===== src/rtl/pcap_frame_pkg.sv =====
// Shared types and constants for the PCAP framing controller.
package pcap_frame_pkg;

  typedef enum logic [1:0] {
    ST_IDLE   = 2'd0,
    ST_ARMED  = 2'd1,
    ST_ACTIVE = 2'd2
  } state_e;

  localparam int CH_W = 32;

  localparam int FLG_DISARM  = 0;
  localparam int FLG_ENFALL  = 1;
  localparam int FLG_COUNT   = 2;
  localparam int FLG_NOFRAME = 3;
  localparam int FLG_COLLIDE = 4;

endpackage


===== src/rtl/pcap_frame_chan.sv =====
// One capture channel: frame reference register, delta subtractor and
// raw/delta output mux. The reference register and subtractor only exist
// when PCAP_FRAMING_EN is defined; otherwise the channel is a wire.
module pcap_frame_chan
  import pcap_frame_pkg::*;
(
  input  logic            clk_i,
  input  logic            reset_i,
  input  logic            latch_i,
  input  logic            delta_en_i,
  input  logic [CH_W-1:0] val_i,
  output logic [CH_W-1:0] word_o
);

`ifdef PCAP_FRAMING_EN
  logic [CH_W-1:0] ref_q;

  // Reference snapshot on a frame edge; the sample in the same cycle still
  // sees the old value because word_o reads ref_q combinationally.
  always_ff @(posedge clk_i or posedge reset_i) begin
    if (reset_i)      ref_q <= '0;
    else if (latch_i) ref_q <= val_i;
  end

  assign word_o = delta_en_i ? (val_i - ref_q) : val_i;
`else
  logic unused_ok;
  assign unused_ok = ^{clk_i, reset_i, latch_i, delta_en_i};
  assign word_o    = val_i;
`endif

endmodule


===== src/rtl/pcap_frame_ctrl.sv =====
// PCAP framing controller: arm/enable/disarm FSM, capture and frame edge
// detection, per-channel sample words, saturating sample counter and
// sticky completion flags. Build option: PCAP_FRAMING_EN enables the
// frame-relative delta mode.
module pcap_frame_ctrl
  import pcap_frame_pkg::*;
#(
  parameter int NCH   = 8,
  parameter int CNT_W = 32
) (
  input  logic                clk_i,
  input  logic                reset_i,
  input  logic                arm_i,
  input  logic                disarm_i,
  input  logic                enable_i,
  input  logic                capture_i,
  input  logic                frame_i,
  input  logic                framing_en_i,
  input  logic [NCH-1:0]      framing_mask_i,
  input  logic [CNT_W-1:0]    max_samples_i,
  input  logic [NCH*CH_W-1:0] chan_val_i,
  output logic                smpl_valid_o,
  output logic [NCH*CH_W-1:0] smpl_data_o,
  output logic                armed_o,
  output logic                active_o,
  output logic                completed_o,
  output logic [7:0]          irq_flags_o,
  output logic [CNT_W-1:0]    smpl_count_o
);

  state_e                    state_q, state_d;
  logic                      cap_q, cap_d1_q, cap_edge;
  logic                      framing, frm_edge, frm_lat;
  logic                      frame_seen_q, frame_seen_d;
  logic                      smpl_valid_q, smpl_valid_d;
  logic [NCH-1:0][CH_W-1:0]  smpl_data_q, words;
  logic                      completed_q, completed_d;
  logic [7:0]                flags_q, flags_d;
  logic [CNT_W-1:0]          cnt_q, cnt_d, cnt_inc;
  logic                      emit, limit;

`ifdef PCAP_FRAMING_EN
  logic frm_q, frm_d1_q;

  // Frame level edge detector.
  always_ff @(posedge clk_i or posedge reset_i) begin
    if (reset_i) begin
      frm_q    <= 1'b0;
      frm_d1_q <= 1'b0;
    end else begin
      frm_q    <= frame_i;
      frm_d1_q <= frm_q;
    end
  end

  assign framing  = framing_en_i;
  assign frm_edge = frm_q & ~frm_d1_q;
`else
  logic unused_ok;
  assign unused_ok = ^{frame_i, framing_en_i};
  assign framing   = 1'b0;
  assign frm_edge  = 1'b0;
`endif

  assign cap_edge = cap_q & ~cap_d1_q;
  assign frm_lat  = (state_q == ST_ACTIVE) & framing & frm_edge;

  for (genvar n = 0; n < NCH; n++) begin : g_ch
    pcap_frame_chan u_chan (
      .clk_i      (clk_i),
      .reset_i    (reset_i),
      .latch_i    (frm_lat),
      .delta_en_i (framing & framing_mask_i[n]),
      .val_i      (chan_val_i[n*CH_W +: CH_W]),
      .word_o     (words[n])
    );
  end

  // State register.
  always_ff @(posedge clk_i or posedge reset_i) begin
    if (reset_i) state_q <= ST_IDLE;
    else         state_q <= state_d;
  end

  // Next state, sample decision, counter and flag updates.
  always_comb begin
    state_d      = state_q;
    frame_seen_d = frame_seen_q;
    flags_d      = flags_q;
    cnt_d        = cnt_q;
    smpl_valid_d = 1'b0;
    completed_d  = 1'b0;
    emit         = 1'b0;
    limit        = 1'b0;
    cnt_inc      = (cnt_q == '1) ? cnt_q : cnt_q + CNT_W'(1);
    case (state_q)
      ST_IDLE: begin
        if (arm_i) begin
          state_d      = ST_ARMED;
          cnt_d        = '0;
          flags_d      = '0;
          frame_seen_d = 1'b0;
        end
      end
      ST_ARMED: begin
        if (disarm_i) begin
          state_d             = ST_IDLE;
          completed_d         = 1'b1;
          flags_d[FLG_DISARM] = 1'b1;
        end else if (enable_i) begin
          state_d = ST_ACTIVE;
        end
      end
      ST_ACTIVE: begin
        if (cap_edge) begin
          if (framing && !frame_seen_q) flags_d[FLG_NOFRAME] = 1'b1;
          else                          emit = 1'b1;
          if (framing && frm_edge)      flags_d[FLG_COLLIDE] = 1'b1;
        end
        if (framing && frm_edge) frame_seen_d = 1'b1;
        if (emit) begin
          smpl_valid_d = 1'b1;
          cnt_d        = cnt_inc;
          limit        = (max_samples_i != '0) && (cnt_inc >= max_samples_i);
        end
        // Only the highest-priority termination reason is recorded.
        if (disarm_i) begin
          state_d             = ST_IDLE;
          completed_d         = 1'b1;
          flags_d[FLG_DISARM] = 1'b1;
        end else if (limit) begin
          state_d            = ST_IDLE;
          completed_d        = 1'b1;
          flags_d[FLG_COUNT] = 1'b1;
        end else if (!enable_i) begin
          state_d             = ST_IDLE;
          completed_d         = 1'b1;
          flags_d[FLG_ENFALL] = 1'b1;
        end
      end
      default: state_d = ST_IDLE;
    endcase
  end

  // Edge detect, sample output and status registers.
  always_ff @(posedge clk_i or posedge reset_i) begin
    if (reset_i) begin
      cap_q        <= 1'b0;
      cap_d1_q     <= 1'b0;
      frame_seen_q <= 1'b0;
      smpl_valid_q <= 1'b0;
      smpl_data_q  <= '0;
      completed_q  <= 1'b0;
      flags_q      <= '0;
      cnt_q        <= '0;
    end else begin
      cap_q        <= capture_i;
      cap_d1_q     <= cap_q;
      frame_seen_q <= frame_seen_d;
      smpl_valid_q <= smpl_valid_d;
      if (smpl_valid_d) smpl_data_q <= words;
      completed_q  <= completed_d;
      flags_q      <= flags_d;
      cnt_q        <= cnt_d;
    end
  end

  assign smpl_valid_o = smpl_valid_q;
  assign smpl_data_o  = smpl_data_q;
  assign armed_o      = (state_q != ST_IDLE);
  assign active_o     = (state_q == ST_ACTIVE);
  assign completed_o  = completed_q;
  assign irq_flags_o  = flags_q;
  assign smpl_count_o = cnt_q;

endmodule


===== config.mk =====
export PLATFORM = asap7
export DESIGN_NAME = pcap_frame_ctrl
export DESIGN_NICKNAME = d
export VERILOG_FILES = /design/src/rtl/pcap_frame_pkg.sv /design/src/rtl/pcap_frame_chan.sv /design/src/rtl/pcap_frame_ctrl.sv
export SDC_FILE = /design/constraint.sdc
export NUM_CORES = 1
export LEC_CHECK = 0
export BUFFER_PORTS_ARGS = -buffer_cell BUFx2_ASAP7_75t_R
export CORE_UTILIZATION = 56
export CORNER = TC
export CTS_CLUSTER_DIAMETER = 40
export DETAILED_ROUTE_END_ITERATION = 8
export PLACE_DENSITY = 0.95
export SYNTH_ARGS = -nofsm -noshare
export SYNTH_HDL_FRONTEND = slang
export SYNTH_SLANG_ARGS = --single-unit

===== constraint.sdc =====
# times in ps, capacitances in fF
create_clock -name clk_i -period 1650 [get_ports clk_i]
set_clock_uncertainty 10 [all_clocks]
set_input_delay 247.5 -clock clk_i [delete_from_list [all_inputs] [get_ports clk_i]]
set_output_delay 247.5 -clock clk_i [all_outputs]
set_load 0.5 [all_outputs]

---- Word-level counts from Yosys, hierarchy flattened ----
Index checks and enable logic that the tools add are counted.
word-level totals
  logic and storage cells ................. 78
  register bits ........................... 299
  output and inout port bits .............. 300
cells by class
  add/subtract/negate cells ............... 1
  eq/ne operators ......................... 12
  reductions and logical operators ........ 13
  bitwise gates (word level) .............. 3
  order comparisons ....................... 1
  mux-type cells .......................... 30
operators with widths
  operator                                                                number
  32-bit two-way mux                                                      3
  32-bit case mux with 2 select lines                                     1
  32-bit by 1-bit adder with 32-bit output (second input constant)        1
  32-bit equality test (second input constant)                            1
  32-bit greater-or-equal comparator                                      1
  32-bit nonzero test                                                     1
  1-bit two-way mux                                                       14
  2-bit two-way mux                                                       7
  3-bit AND reduction                                                     4
  2-bit != test (second input constant)                                   4
  4-bit case mux with 2 select lines                                      1
  2-bit by 1-bit != test with 1-bit output (second input constant)        3
  2-bit case mux with 3 select lines                                      1
  2-bit nonzero test                                                      3
  5-bit two-way mux                                                       1
  5-bit AND reduction                                                     1
  4-bit by 3-bit != test with 1-bit output (second input constant)        1
  1-bit case mux with 2 select lines                                      2
  4-bit AND reduction                                                     1
  3-bit != test (second input constant)                                   1
  2-bit by 1-bit equality test with 1-bit output (second input constant)  1
  2-bit equality test (second input constant)                             1
  2-bit zero test                                                         1
  1-bit inverter                                                          2
  3 further kinds                                                         3

---- Depth between registers and ports, before layout ----
Gate-level depths: netlist of the first run.
  depth after elaboration ................. 9
  mapped depth ............................ 13
  depth with buffers taken out ............ 10

---- Hierarchy ----
Synthesis of the first run repeated with hierarchy kept, for this count alone.
second synthesis, totals
  cells, all modules ...................... 1836
  area, all modules ....................... 240.541 um^2
by module, submodules not included
  module           times used  cells each  area each (um^2)
  pcap_frame_ctrl  1           1580        221.878
  pcap_frame_chan  8           32          2.333

---- Worst setup path before layout of the first run ----
OpenSTA, ideal clock, no wires.
  path type ............................... input to register
  start ................................... input port max_samples_i[15]
  end ..................................... register flags_q[2], in the netlist irq_flags_o[2]
  path buffers ............................ 0
  stages .................................. 9
  library setup time ...................... 26.2 ps
  data required time ...................... 1613.8 ps
  slack ................................... 1126.8 ps
  arrival time ............................ 487.0 ps
  cells stage by stage .................... XNOR2x2 OR3x1 AO22x1 NAND3x1 AND4x1 AO21x1 AO211x2 AOI211x1 OAI22x1
on the way
  word-level cells in the longest chain between the ends .. 6
  elaborated cells between the ends (all ways) .. 7
  classes of those cells .................. order compare (1); eq/ne (1); mux (2); reduce/logical (3)
RTL lines
  element                                                                           line                    RTL
  start: declaration                                                                pcap_frame_ctrl.sv:20   input logic [CNT_W-1:0] max_samples_i,
  32-bit greater-or-equal comparator / 32-bit nonzero test (equally long branches)  pcap_frame_ctrl.sv:124  limit = (max_samples_i != '0) && (cnt_inc >= max_samples_i);
  1-bit logical AND (*)                                                             pcap_frame_ctrl.sv:124
  1-bit two-way mux (*)                                                             pcap_frame_ctrl.sv:121  if (emit) begin
  1-bit two-way mux (*)                                                             pcap_frame_ctrl.sv:96   case (state_q)
  2-bit by 1-bit != test with 1-bit output (no source line) (*)                     --
  4-bit AND reduction (no source line) (*)                                          --
  end signal: assignment                                                            pcap_frame_ctrl.sv:163  flags_q <= flags_d;
  end: declaration                                                                  pcap_frame_ctrl.sv:38   logic [7:0] flags_q, flags_d;
Mark *: on every way between the ends. The rest lies on a longest branch, timed or not. The select of a mux whose other input is x is not followed.
A chain may end at the register's enable or synchronous reset.

---- Worst setup path in the final report of the first run ----
  start ................................... register cnt_q[0], in the netlist smpl_count_o[0]
  end ..................................... register flags_q[1], in the netlist irq_flags_o[1]
on the way
  word-level cells in the longest chain between the ends .. 8
  elaborated cells between the ends (all ways) .. 9
  classes of those cells .................. add/sub (1); order compare (1); eq/ne (2); mux (3); reduce/logical (2)
RTL lines
  element                                                                                  line                    RTL
  start: declaration                                                                       pcap_frame_ctrl.sv:39   logic [CNT_W-1:0] cnt_q, cnt_d, cnt_inc;
  start signal: assignment                                                                 pcap_frame_ctrl.sv:164  cnt_q <= cnt_d;
  32-bit by 1-bit adder with 32-bit output / 32-bit equality test (equally long branches)  pcap_frame_ctrl.sv:95   cnt_inc = (cnt_q == '1) ? cnt_q : cnt_q + CNT_W'(1);
  32-bit two-way mux (*)                                                                   pcap_frame_ctrl.sv:95
  32-bit greater-or-equal comparator (*)                                                   pcap_frame_ctrl.sv:124
  1-bit logical AND (*)                                                                    pcap_frame_ctrl.sv:124
  1-bit two-way mux (*)                                                                    pcap_frame_ctrl.sv:121
  1-bit two-way mux (*)                                                                    pcap_frame_ctrl.sv:96
  2-bit != test (no source line) (*)                                                       --
  5-bit AND reduction (no source line) (*)                                                 --
Marks and branches as above.

==> load_flow_metrics.sql, run 1 <==
INSERT INTO impl_metrics (metric_group, metric, value, unit) VALUES
('run_status', 'outcome', 'finished with violations', ''),
('run_status', 'violations', 'slew limit', ''),
('clocking', 'postCtsResizedCells', '0', ''),
('sta', 'max_slew.worst_pin.slew', '413.6', 'ps'),
('worst_setup_path', 'crit_fanout', '18', ''),
('floorplan', 'io_pins', '604', ''),
('worst_setup_path', 'arrival', '670', 'ps'),
('yosys', 'synth-seq-cells', '297', ''),
('yosys', 'syn_area_per_cell', '0.1404', 'um2'),
('sta', 'fmax', '1.667', 'GHz'),
('drt', 'routed_wire_length_per_instance', '2.338', 'um'),
('floorplan', 'start_util', '0.5665', ''),
('placed_design', 'dp_hpwl', '4.496', 'mm'),
('global_routing', 'grt_start_max_net_pins', '149', ''),
('worst_setup_path', 'cp-end-kind', 'register', ''),
('sta', 'rsz0062_at_grt', 'false', ''),
('yosys', 'synth_area', '221.9', 'um2'),
('clocking', 'worst_skew_pair.late_latency', '100', 'ps'),
('yosys', 'yosys_warnings', '1', ''),
('finish', 'drive_above_1_share', '0.5156', ''),
('clocking', 'cts.reportedPaths.clkPinSlew', '15', 'ps'),
('worst_setup_path', 'timing.setup.critical_path_class', 'register to register', ''),
('yosys', 'yosys.area.top_type_share', '0.5074', ''),
('finish', 'num-fill-cells', '1474', ''),
('placed_design', 'place.detailed.instances', '2530', ''),
('clocking', 'cts_num_sinks', '297', ''),
('sta', 'final.setup.tns', '0', 'ps'),
('global_routing', 'gr-usage-all-layers', '0.1469', ''),
('clocking', 'numCtsBuffers', '37', ''),
('worst_setup_path', 'critical_path.startpoint_type', 'register', ''),
('run', 'number_of_maximum_capacitance_constraint_violations', '0', ''),
('global_routing', 'globalRoute.totalOverflow', '0', ''),
('floorplan', 'core_rows', '73', ''),
('clocking', 'post_cts_hold_buffer_count', '0', ''),
('sta', 'setup_viol_count_final', '0', ''),
('drt', 'vias', '18200', ''),
('yosys', 'asr_flop_ratio_synth', '1.000', ''),
('sta', 'final_min_period_over_clock_period', '0.3635', ''),
('placed_design', 'port_buffers', '588', ''),
('global_routing', 'grt_pass1_vias', '16630', ''),
('sta', 'worst_slew_margin_rel', '-0.2926', ''),
('global_routing', 'grt_first_pass_wirelength', '9.047', 'mm'),
('clocking', 'cts_root_buffer', 'BUFx4_ASAP7_75t_R', ''),
('yosys', 'synthDominantAreaCellType', 'DFFASRHQNx1_ASAP7_75t_R', ''),
('drt', 'average_vias_per_placed_instance', '7.031', ''),
('floorplan', 'design.core.area', '391.7', 'um2'),
('clocking', 'cts.htree.levels', '2', ''),
('hold_path', 'min_path_type', 'register to register', ''),
('power_and_ir_drop', 'leakagePower', '215.7', 'nW'),
('placed_design', 'finalWeightedCongestion', '0.6058', ''),
('floorplan', 'die_h', '21.91', 'um'),
('yosys', 'ys_seq_area_frac', '0.5074', ''),
('drt', 'detailedRoute.firstIterationViolations', '417', ''),
('floorplan', 'die_x', '21.91', 'um'),
('finish', 'fin_nets', '2728', ''),
('clocking', 'cts_max_path_buffers', '3', ''),
('sta', 'period_minus_slack', '599.8', 'ps'),
('clocking', 'cts_tree', 'done', ''),
('yosys', 'yosys-top-cells-count', 'INVx1_ASAP7_75t_R (322), DFFASRHQNx1_ASAP7_75t_R (297), OA21x2_ASAP7_75t_R (271), OR2x2_ASAP7_75t_R (271), BUFx2_ASAP7_75t_R (83)', ''),
('floorplan', 'design.die.area', '479.8', 'um2'),
('drt', 'drc_errors', '0', ''),
('drt', 'route.antenna.remaining_nets', '0', ''),
('power_and_ir_drop', 'irDropWorstVdd', '1.043', 'mV'),
('yosys', 'synth_top_flop_cell', 'DFFASRHQNx1_ASAP7_75t_R', ''),
('finish', 'n_diodes', '0', ''),
('drt', 'detail_route.wirelength', '6.052', 'mm'),
('power_and_ir_drop', 'power_per_cell_area', '2902', 'mW/mm2'),
('clocking', 'number_of_buffers_added_for_setup_after_cts', '0', ''),
('sta', 'final_max_slew_viol_count', '131', ''),
('yosys', 'yosys-top-cells-area', 'DFFASRHQNx1_ASAP7_75t_R (51%), OA21x2_ASAP7_75t_R (12%), OR2x2_ASAP7_75t_R (11%)', ''),
('sta', 'final-hold-violation-count', '0', ''),
('finish', 'syn_to_final_growth', '28.62', '%'),
('yosys', 'post_synth_num_cell_types', '45', ''),
('worst_setup_path', 'cp.required', '1720', 'ps'),
('drt', 'detailedRoute.firstPassIterationCount', '4', ''),
('finish', 'layoutNonFillerInstCount', '2588', ''),
('yosys', 'synth_most_common_cell', 'INVx1_ASAP7_75t_R', ''),
('yosys', 'syn-instance-count', '1580', '');
## layout make-up
| cell class | instances | area (um2) | share of cell area |
|---|---|---|---|
| Clock inverter | 3 | 0.2333 | 0.0008175 |
| Timing Repair Buffer | 596 | 44.15 | 0.1547 |
| Inverter | 322 | 14.17 | 0.04966 |
| Clock buffer | 54 | 8.748 | 0.03065 |
| Tie cell | 302 | 13.21 | 0.04629 |
| Sequential cell | 297 | 112.6 | 0.3945 |
| Tap cell | 146 | 4.257 | 0.01492 |
| Multi-Input combinational cell | 868 | 88.02 | 0.3084 |
## cell usage in the layout, fill, tap and decap left out, drive strengths merged, types with 19 or more instances in the layout
master,count
AND3,23
INV,325
OA21,271
TIEHI,297
AO21,52
NOR2,20
OAI21,22
DFFASRHQN,297
OR4,26
OR3,19
OR2,272
BUF,650
AND4,19
NAND2,26
## where the power goes
group / switching (W) / internal [W] / leakage [nW]
logic: 0.000131 / 0.000171 / 153
registers: 0.0000271 / 0.000322 / 51.0
clock network: 0.0000752 / 0.000102 / 12.1
## path summary, 6_finish.rpt
kind                       cells after the start               end  slack, ps            start
hold / removal                                 1          cap_d1_q         43            cap_q
hold reg to reg                                1          cap_d1_q         43            cap_q
setup reg to reg                              10    irq_flags_o[1]       1050  smpl_count_o[0]
max in group asynchronous                      4  smpl_data_o[185]       1168          reset_i
min in group asynchronous                      2  smpl_data_o[255]        159          reset_i
setup / recovery                              10    irq_flags_o[1]       1050  smpl_count_o[0]
## registers in the layout, indices dropped and copies added (netlist names)
name and cells:
cap_d1_q 1, smpl_count_o 32, smpl_valid_o 1, smpl_data_o 256, state_q 2, completed_o 1, irq_flags_o 3, cap_q 1
## cells by family after synthesis
group,Yosys count,share of synthesized area
and+or+nand+nor,439,0.1818
other,2,0.0003943
AOI/OAI and AO/OA,406,0.1986
DFF,297,0.5074
xor gates and xnor gates,20,0.01446
buffers and inverters,413,0.09548
adders and majority gates,3,0.001774
## per-stage QoR
step	hold WS, ps	power, W	util	instance area (um2)	worst slack (ps)
after global placement	44.65	0.0006432	0.7045	276.0	1067
after floorplan	42.05	0.0005149	-	235.0	570.1
after detailed placement	44.15	0.0006495	0.7045	276.0	1060
after global routing	44.26	0.0008515	0.7286	285.4	1038
final	42.72	0.0008281	0.7286	285.4	1050
after CTS	42.36	0.0008261	0.7275	284.9	1056
## metal layers
layer	track usage	wire length (um)
M7	0	0
M6	0	0
M5	0.05221	370
M4	0.07826	1170
M3	0.2931	2856
M2	0.3040	1654
## critical path: stages, from the launching register on
cell	delay [ps]
DFFASRHQNx1_ASAP7_75t_R	79
OR3x1_ASAP7_75t_R	66
OR5x1_ASAP7_75t_R	115
OR4x1_ASAP7_75t_R	77
OR4x1_ASAP7_75t_R	55
AND4x1_ASAP7_75t_R	25
AND2x2_ASAP7_75t_R	22
OA211x2_ASAP7_75t_R	37
OA21x2_ASAP7_75t_R	25
AOI211x1_ASAP7_75t_R	31
AO32x1_ASAP7_75t_R	33
No activity file was read; power rests on OpenSTA's default activity.
==> run 2: changes to the inputs <==
Settings changed: ABC_AREA from default to 1, CORE_UTILIZATION 56 to 53, PLACE_DENSITY 0.95 to 0.93.
Clock period 1650 ps to 588 ps, I/O delays scaled along.
==> load_flow_metrics.sql, run 2 <==
INSERT INTO impl_metrics (metric_group, metric, value, unit) VALUES
('finish', 'fin_nets', '2898', ''),
('worst_setup_path', 'cp.required', '652', 'ps'),
('power_and_ir_drop', 'power_per_cell_area', '7441', 'mW/mm2'),
('worst_setup_path', 'crit_path_top_delay_cell', 'DFFASRHQNx1_ASAP7_75t_R', ''),
('clocking', 'cts_num_sinks', '297', ''),
('worst_setup_path', 'critical_path.startpoint_type', 'register', ''),
('yosys', 'syn_area_per_cell', '0.1336', 'um2'),
('clocking', 'cts.reportedPaths.clkPinSlew', '16', 'ps'),
('global_routing', 'use_m3', '0.3217', ''),
('yosys', 'asr_flop_ratio_synth', '1.000', ''),
('global_routing', 'grt_start_max_net_pins', '180', ''),
('hold_path', 'min_path_type', 'primary input to asynchronous set/reset pin', ''),
('worst_setup_path', 'cp_num_buf_inv', '2', ''),
('run', 'number_of_maximum_capacitance_constraint_violations', '0', ''),
('clocking', 'cts.htree.levels', '2', ''),
('global_routing', 'globalRoute.totalOverflow', '0', ''),
('drt', 'route.antenna.remaining_nets', '0', ''),
('global_routing', 'gr-usage-all-layers', '0.1538', ''),
('power_and_ir_drop', 'leakagePower', '213.5', 'nW'),
('sta', 'period_minus_slack', '553.9', 'ps'),
('yosys', 'yosys.area.top_type_share', '0.4844', ''),
('power_and_ir_drop', 'p_switching', '0.0006876', 'W'),
('clocking', 'postCtsResizedCells', '0', ''),
('yosys', 'post_synth_num_cell_types', '36', ''),
('yosys', 'synth_area', '232.4', 'um2'),
('power_and_ir_drop', 'pwr-share-seq', '0.407', ''),
('floorplan', 'die_h', '22.94', 'um'),
('worst_setup_path', 'arrival', '618', 'ps'),
('clocking', 'cts_root_buffer', 'BUFx4_ASAP7_75t_R', ''),
('yosys', 'synth_most_common_cell', 'INVx1_ASAP7_75t_R', ''),
('finish', 'layout_common_cells', 'BUFx2_ASAP7_75t_R (601), INVx1_ASAP7_75t_R (378), DFFASRHQNx1_ASAP7_75t_R (297), TIEHIx1_ASAP7_75t_R (297), AND3x1_ASAP7_75t_R (268)', ''),
('sta', 'final_min_period_over_clock_period', '0.9421', ''),
('yosys', 'synthDominantAreaCellType', 'DFFASRHQNx1_ASAP7_75t_R', ''),
('sta', 'worst_slew_margin_rel', '0.01828', ''),
('clocking', 'cts_max_path_buffers', '3', ''),
('power_and_ir_drop', 'switching_share', '0.3096', ''),
('worst_setup_path', 'crit_fanout', '9', ''),
('clocking', 'worst_skew_pair.late_latency', '98', 'ps'),
('worst_setup_path', 'timing.setup.critical_path_class', 'register to register', ''),
('drt', 'detail_route.wirelength', '6.958', 'mm'),
('power_and_ir_drop', 'power.combinational.fraction', '0.359', ''),
('floorplan', 'design.core.area', '434.5', 'um2'),
('sta', 'setup_viol_count_final', '0', ''),
('worst_setup_path', 'cp-end-kind', 'register', ''),
('finish', 'syn_to_final_growth', '28.44', '%'),
('finish', 'drive_above_1_share', '0.2856', ''),
('finish', 'layout.cells.most_common', 'BUFx2_ASAP7_75t_R', ''),
('worst_setup_path', 'setup.worst_path.start', 'smpl_count_o[20]', ''),
('drt', 'detailedRoute.firstPassIterationCount', '4', ''),
('drt', 'average_vias_per_placed_instance', '7.249', ''),
('worst_setup_path', 'max_stage_delay', '79', 'ps'),
('yosys', 'synth_top_flop_cell', 'DFFASRHQNx1_ASAP7_75t_R', ''),
('drt', 'detailedRoute.firstIterationViolations', '575', ''),
('worst_setup_path', 'rr_startpoint', 'smpl_count_o[20]', ''),
('floorplan', 'start_util', '0.5349', ''),
('floorplan', 'die_x', '22.94', 'um'),
('yosys', 'yosys-top-cells-area', 'DFFASRHQNx1_ASAP7_75t_R (48%), AND3x1_ASAP7_75t_R (10%), AO21x1_ASAP7_75t_R (9.9%)', ''),
('sta', 'fin_hold_ws', '6.735', 'ps'),
('drt', 'routed-wl-m4', '1.322', 'mm'),
('floorplan', 'core_rows', '77', ''),
('finish', 'n_diodes', '0', ''),
('run_status', 'outcome', 'completed', ''),
('clocking', 'number_of_buffers_added_for_setup_after_cts', '0', ''),
('worst_setup_path', 'reg2reg_slack', '34', 'ps'),
('worst_setup_path', 'worstPathCellList', 'NOR2x2 > NAND2x1 > NOR2x1 > NAND2x2 > NOR2x2 > BUFx3 > OAI21x1 > AOI21x1 > NOR2x1 > NAND2x1 > NOR2x1 > INVx1 > NOR2x1 > NAND2x1 > NAND2x1 > NAND2x1 > AOI21x1 > NAND2x1 > AOI21x1', ''),
('yosys', 'ys_seq_area_frac', '0.4844', ''),
('worst_setup_path', 'cp_top_family', 'simple AND/OR/NAND/NOR gates', ''),
('worst_setup_path', 'r2r-end', 'irq_flags_o[2]', ''),
('placed_design', 'port_buffers', '588', ''),
('global_routing', 'grt_use_m4', '0.07598', ''),
('sta', 'rsz0062_at_grt', 'false', ''),
('global_routing', 'grt_pass1_vias', '18150', ''),
('power_and_ir_drop', 'internal_power', '0.001533', 'W'),
('drt', 'vias', '20100', ''),
('yosys', 'syn-instance-count', '1740', ''),
('sta', 'final-hold-violation-count', '0', ''),
('worst_setup_path', 'worstRegToRegCells', '19', ''),
('floorplan', 'design.die.area', '526.2', 'um2'),
('floorplan', 'io_pins', '604', ''),
('global_routing', 'grt-busiest-layer', 'M3', ''),
('drt', 'routed_wire_length_per_instance', '2.509', 'um'),
('drt', 'route.layer.m2.wl', '1.744', 'mm'),
('sta', 'final_max_slew_viol_count', '0', ''),
('power_and_ir_drop', 'power.clock.fraction', '0.233', ''),
('placed_design', 'finalWeightedCongestion', '0.5980', ''),
('clocking', 'cts_tree', 'done', ''),
('worst_setup_path', 'cp_common_cell', 'NAND2x1_ASAP7_75t_R', ''),
('global_routing', 'grt_first_pass_wirelength', '10.27', 'mm'),
('yosys', 'synth-seq-cells', '297', ''),
('drt', 'm3RoutedLength', '3.438', 'mm'),
('yosys', 'yosys_warnings', '1', ''),
('global_routing', 'fraction_of_m2_tracks_used_by_global_routing', '0.3050', ''),
('clocking', 'numCtsBuffers', '38', ''),
('sta', 'final.setup.tns', '0', 'ps'),
('clocking', 'post_cts_hold_buffer_count', '3', ''),
('sta', 'fmax', '1.805', 'GHz'),
('power_and_ir_drop', 'irDropWorstVdd', '4.155', 'mV'),
('finish', 'core_util_final', '0.6871', ''),
('finish', 'number_of_flip_flops_in_the_largest_register', '256', ''),
('yosys', 'yosys-top-cells-count', 'INVx1_ASAP7_75t_R (380), DFFASRHQNx1_ASAP7_75t_R (297), AND3x1_ASAP7_75t_R (268)', ''),
('placed_design', 'dp_hpwl', '5.171', 'mm'),
('sta', 'max_slew.worst_pin.slew', '314.2', 'ps'),
('drt', 'drc_errors', '0', '');
==> run 2: per-stage QoR <==
step	power [W]	instances	area, um2	setup slack (ps)
after floorplan	0.001317	2040	245.5	86.66
after global placement	0.001673	2703	287.7	47.67
after detailed placement	0.001689	2703	287.7	41.57
after CTS	0.002211	2771	297.6	39.21
after global routing	0.002284	2773	298.5	17.59
final	0.002221	2773	298.5	34.05
==> run 2: logic make-up after synthesis <==
| kind of cell | share of synthesized area |
|---|---|
| buffers and inverters | 0.1052 |
| flip-flops | 0.4844 |
| AO/OA/AOI/OAI | 0.1789 |
| AND/OR/NAND/NOR | 0.2156 |
| other | 0.0003764 |
| XOR/XNOR | 0.01267 |
| adder cells (fa/ha/maj) | 0.002823 |
==> run 2: layout make-up <==
type | instances | area, um2
repair buffers | 613 | 46.29
multi-input cells | 959 | 95.28
well taps | 154 | 4.491
tie cells | 302 | 13.21
flip-flops and latches | 297 | 112.6
clock inverters | 4 | 0.3208
inverters | 383 | 16.96
fillers | 1764 | 136.0
clock buffers | 61 | 9.375
==> run 2: worst max-delay path by stage <==
stage                     end  slack (ps)  cells past startpoint
2_1_floorplan        cap_d1_q          87                      1
3_3_place_gp   irq_flags_o[2]          48                     19
3_5_place_dp   irq_flags_o[2]          42                     19
4_1_cts        irq_flags_o[2]          39                     19
5_1_grt        irq_flags_o[2]          18                     19
6_report       irq_flags_o[2]          34                     19
==> run 2: power by group through the flow <==
stage / clock (W) / combinational [W] / sequential, W
2_1_floorplan: 0 / 0.000410 / 0.000908
3_3_place_gp: 0 / 0.000764 / 0.000909
4_1_cts: 0.000520 / 0.000786 / 0.000905
3_5_place_dp: 0 / 0.000774 / 0.000915
6_report: 0.000518 / 0.000798 / 0.000905
5_1_grt: 0.000541 / 0.000829 / 0.000914
==> run 2: tightest hold or removal path: stages <==
cell and delay [ps]:
BUFx2_ASAP7_75t_R 15, BUFx2_ASAP7_75t_R 23, INVx8_ASAP7_75t_R 21
==> run 2: per-layer routing <==
metal	vias to the layer above	share of wire
M7	-	0.00057
M6	2	0.00072
M5	8	0.064
M4	482	0.19
M3	2297	0.49
M2	10350	0.25
M1	6960	-
==> run 3: changes to the inputs <==
Settings changed: CORE_UTILIZATION 53 to 57, CTS_CLUSTER_DIAMETER 40 to default, PLACE_DENSITY 0.93 to 0.95.
Clock period 588 ps to 670 ps, I/O delays scaled along.
==> load_flow_metrics.sql, run 3 (synthesis gave the netlist of run 2 again) <==
INSERT INTO impl_metrics (metric_group, metric, value, unit) VALUES
('power_and_ir_drop', 'power.combinational.fraction', '0.367', ''),
('drt', 'detail_route.wirelength', '7.053', 'mm'),
('finish', 'layout.area.seq', '112.6', 'um2'),
('sta', 'period_minus_slack', '578.0', 'ps'),
('clocking', 'cts_root_buffer', 'BUFx4_ASAP7_75t_R', ''),
('sta', 'fmax', '1.730', 'GHz'),
('power_and_ir_drop', 'switching_share', '0.3165', ''),
('power_and_ir_drop', 'power.clock.fraction', '0.217', ''),
('finish', 'fin_nets', '2882', ''),
('finish', 'multiInputGateArea', '95.28', 'um2'),
('power_and_ir_drop', 'pwr-share-seq', '0.416', ''),
('clocking', 'cts_tree', 'done', ''),
('sta', 'final-hold-violation-count', '0', ''),
('placed_design', 'port_buffers', '588', ''),
('placed_design', 'dp_hpwl', '5.198', 'mm'),
('placed_design', 'finalWeightedCongestion', '0.5969', ''),
('sta', 'final_min_period_over_clock_period', '0.8627', ''),
('run_status', 'violations', 'slew limit', ''),
('finish', 'stdcell_area', '295.5', 'um2'),
('finish', 'layout_common_cells', 'BUFx2_ASAP7_75t_R (605), INVx1_ASAP7_75t_R (378), DFFASRHQNx1_ASAP7_75t_R (297), TIEHIx1_ASAP7_75t_R (297), AND3x1_ASAP7_75t_R (268)', ''),
('global_routing', 'gr-usage-all-layers', '0.1671', ''),
('drt', 'vias', '20180', ''),
('drt', 'drc_errors', '0', ''),
('drt', 'detailedRoute.firstPassIterationCount', '4', ''),
('floorplan', 'core_rows', '74', ''),
('drt', 'route.layer.m2.wl', '1.684', 'mm'),
('global_routing', 'globalRoute.totalOverflow', '0', ''),
('finish', 'drive_above_1_share', '0.2809', ''),
('finish', 'syn_to_final_growth', '27.15', '%'),
('drt', 'average_vias_per_placed_instance', '7.338', ''),
('drt', 'detailedRoute.firstIterationViolations', '726', ''),
('floorplan', 'io_pins', '604', ''),
('finish', 'core_util_final', '0.7343', ''),
('drt', 'route.antenna.remaining_nets', '0', ''),
('placed_design', 'detailed_place.area', '286.5', 'um2'),
('power_and_ir_drop', 'irDropWorstVdd', '2.941', 'mV'),
('worst_setup_path', 'critical_path.startpoint_type', 'register', ''),
('sta', 'setup_viol_count_final', '0', ''),
('sta', 'final.setup.tns', '0', 'ps'),
('finish', 'layout.cells.most_common', 'BUFx2_ASAP7_75t_R', ''),
('floorplan', 'die_x', '22.19', 'um'),
('global_routing', 'grt_pass1_vias', '18140', ''),
('run_status', 'outcome', 'finished with violations', ''),
('clocking', 'worst_skew_pair.late_latency', '99', 'ps'),
('finish', 'num-fill-cells', '1616', ''),
('clocking', 'cts_num_sinks', '297', ''),
('power_and_ir_drop', 'power', '0.001914', 'W'),
('sta', 'rsz0062_at_grt', 'false', ''),
('floorplan', 'start_util', '0.5775', ''),
('floorplan', 'design.core.area', '402.4', 'um2'),
('clocking', 'cts.htree.levels', '2', ''),
('global_routing', 'grt_first_pass_wirelength', '10.30', 'mm'),
('floorplan', 'design.die.area', '492.5', 'um2'),
('global_routing', 'grt_start_max_net_pins', '223', ''),
('worst_setup_path', 'arrival', '647', 'ps'),
('run', 'number_of_maximum_capacitance_constraint_violations', '0', ''),
('worst_setup_path', 'cp.required', '739', 'ps'),
('finish', 'number_of_flip_flops_in_the_largest_register', '256', ''),
('sta', 'fin_hold_ws', '2.986', 'ps'),
('worst_setup_path', 'crit_fanout', '18', ''),
('finish', 'n_diodes', '0', ''),
('sta', 'max_slew.worst_pin.slew', '381.1', 'ps'),
('power_and_ir_drop', 'leakagePower', '208.4', 'nW'),
('hold_path', 'min_path_type', 'primary input to asynchronous set/reset pin', ''),
('drt', 'routed_wire_length_per_instance', '2.565', 'um'),
('sta', 'final_max_slew_viol_count', '63', ''),
('worst_setup_path', 'timing.setup.critical_path_class', 'register to register', ''),
('clocking', 'cts.reportedPaths.clkPinSlew', '17', 'ps'),
('drt', 'routed-wl-m4', '1.442', 'mm'),
('floorplan', 'die_h', '22.19', 'um'),
('power_and_ir_drop', 'power_per_cell_area', '6476', 'mW/mm2'),
('power_and_ir_drop', 'internal_power', '0.001308', 'W'),
('worst_setup_path', 'cp-end-kind', 'register', ''),
('clocking', 'cts_max_path_buffers', '3', ''),
('sta', 'worst_slew_margin_rel', '-0.1909', ''),
('power_and_ir_drop', 'p_switching', '0.0006057', 'W'),
('drt', 'm3RoutedLength', '3.390', 'mm'),
('clocking', 'numCtsBuffers', '36', '');
-- run 3: changes by cell type in the layout (fill, tap and decap cells not counted), sizes merged --
| cell | change |
|---|---|
| BUF | -17 |
-- run 3: critical path, stage by stage (launching register included) --
cell                     delay, ps
DFFASRHQNx1_ASAP7_75t_R         92
NOR2x2_ASAP7_75t_R              28
NAND2x1_ASAP7_75t_R             24
NOR2x1_ASAP7_75t_R              26
NAND2x2_ASAP7_75t_R             39
NOR2x2_ASAP7_75t_R              74
NOR3x2_ASAP7_75t_R              56
AOI21x1_ASAP7_75t_R             25
NOR2x2_ASAP7_75t_R              22
XOR2x1_ASAP7_75t_R              26
NAND2x1_ASAP7_75t_R             15
NOR2x1_ASAP7_75t_R              21
NAND2x1_ASAP7_75t_R             14
NOR2x1_ASAP7_75t_R              12
NOR2x1_ASAP7_75t_R              12
AOI21x1_ASAP7_75t_R             22
NAND2x1_ASAP7_75t_R             14
AOI21x1_ASAP7_75t_R             13
-- run 3: metrics by stage --
step                setup WS [ps]  cells
finish                      91.99   2750
global route                70.12   2750
CTS                         96.66   2749
detailed placement          96.18   2686
global placement            105.1   2686
floorplan                   156.4   2040
-- run 3: area by class of cell --
class | instances | area share
clock inverters | 4 | 0.0009868
well taps | 148 | 0.01460
repair buffers | 599 | 0.1510
inverters | 383 | 0.05738
multi-input cells | 959 | 0.3224
tie cells | 302 | 0.04470
clock buffers | 58 | 0.02788
flip-flops and latches | 297 | 0.3810
-- run 3: path summary, 6_finish.rpt --
| path | slack [ps] | endpoint | cells after the start | start |
|---|---|---|---|---|
| hold / removal | 3 | smpl_data_o[174] | 2 | reset_i |
| min in group clk_i | 9 | cap_q | 2 | capture_i |
| hold reg to reg | 47 | cap_d1_q | 1 | cap_q |
| setup / recovery | 92 | irq_flags_o[2] | 17 | smpl_count_o[12] |
| setup reg to reg | 92 | irq_flags_o[2] | 17 | smpl_count_o[12] |
| max in group asynchronous | 400 | smpl_data_o[28] | 3 | reset_i |
-- run 3: power by group through the flow --
stage,clock [W],combinational [W],sequential (W)
after floorplan,0,0.000359,0.000797
after global placement,0,0.000669,0.000797
after detailed placement,0,0.000679,0.000803
after CTS,0.000414,0.000690,0.000795
after global routing,0.000432,0.000727,0.000803
final,0.000416,0.000702,0.000796
-- run 3: routing by layer --
| layer | global-route usage | up-vias |
|---|---|---|
| M4 | 0.08358 | 478 |
| M6 | 0 | 2 |
| M1 | - | 6926 |
| M5 | 0.06819 | 6 |
| M3 | 0.3443 | 2415 |
| M2 | 0.3286 | 10350 |
| M7 | 0 | - |
-- run 3: timing repair --
| action | CTS | global route |
|---|---|---|
| endpoints found under the hold margin | 1 | 0 |
| setup buffers | 0 | 0 |
| resized for setup | 0 | 0 |
| hold buffers | 1 | 0 |
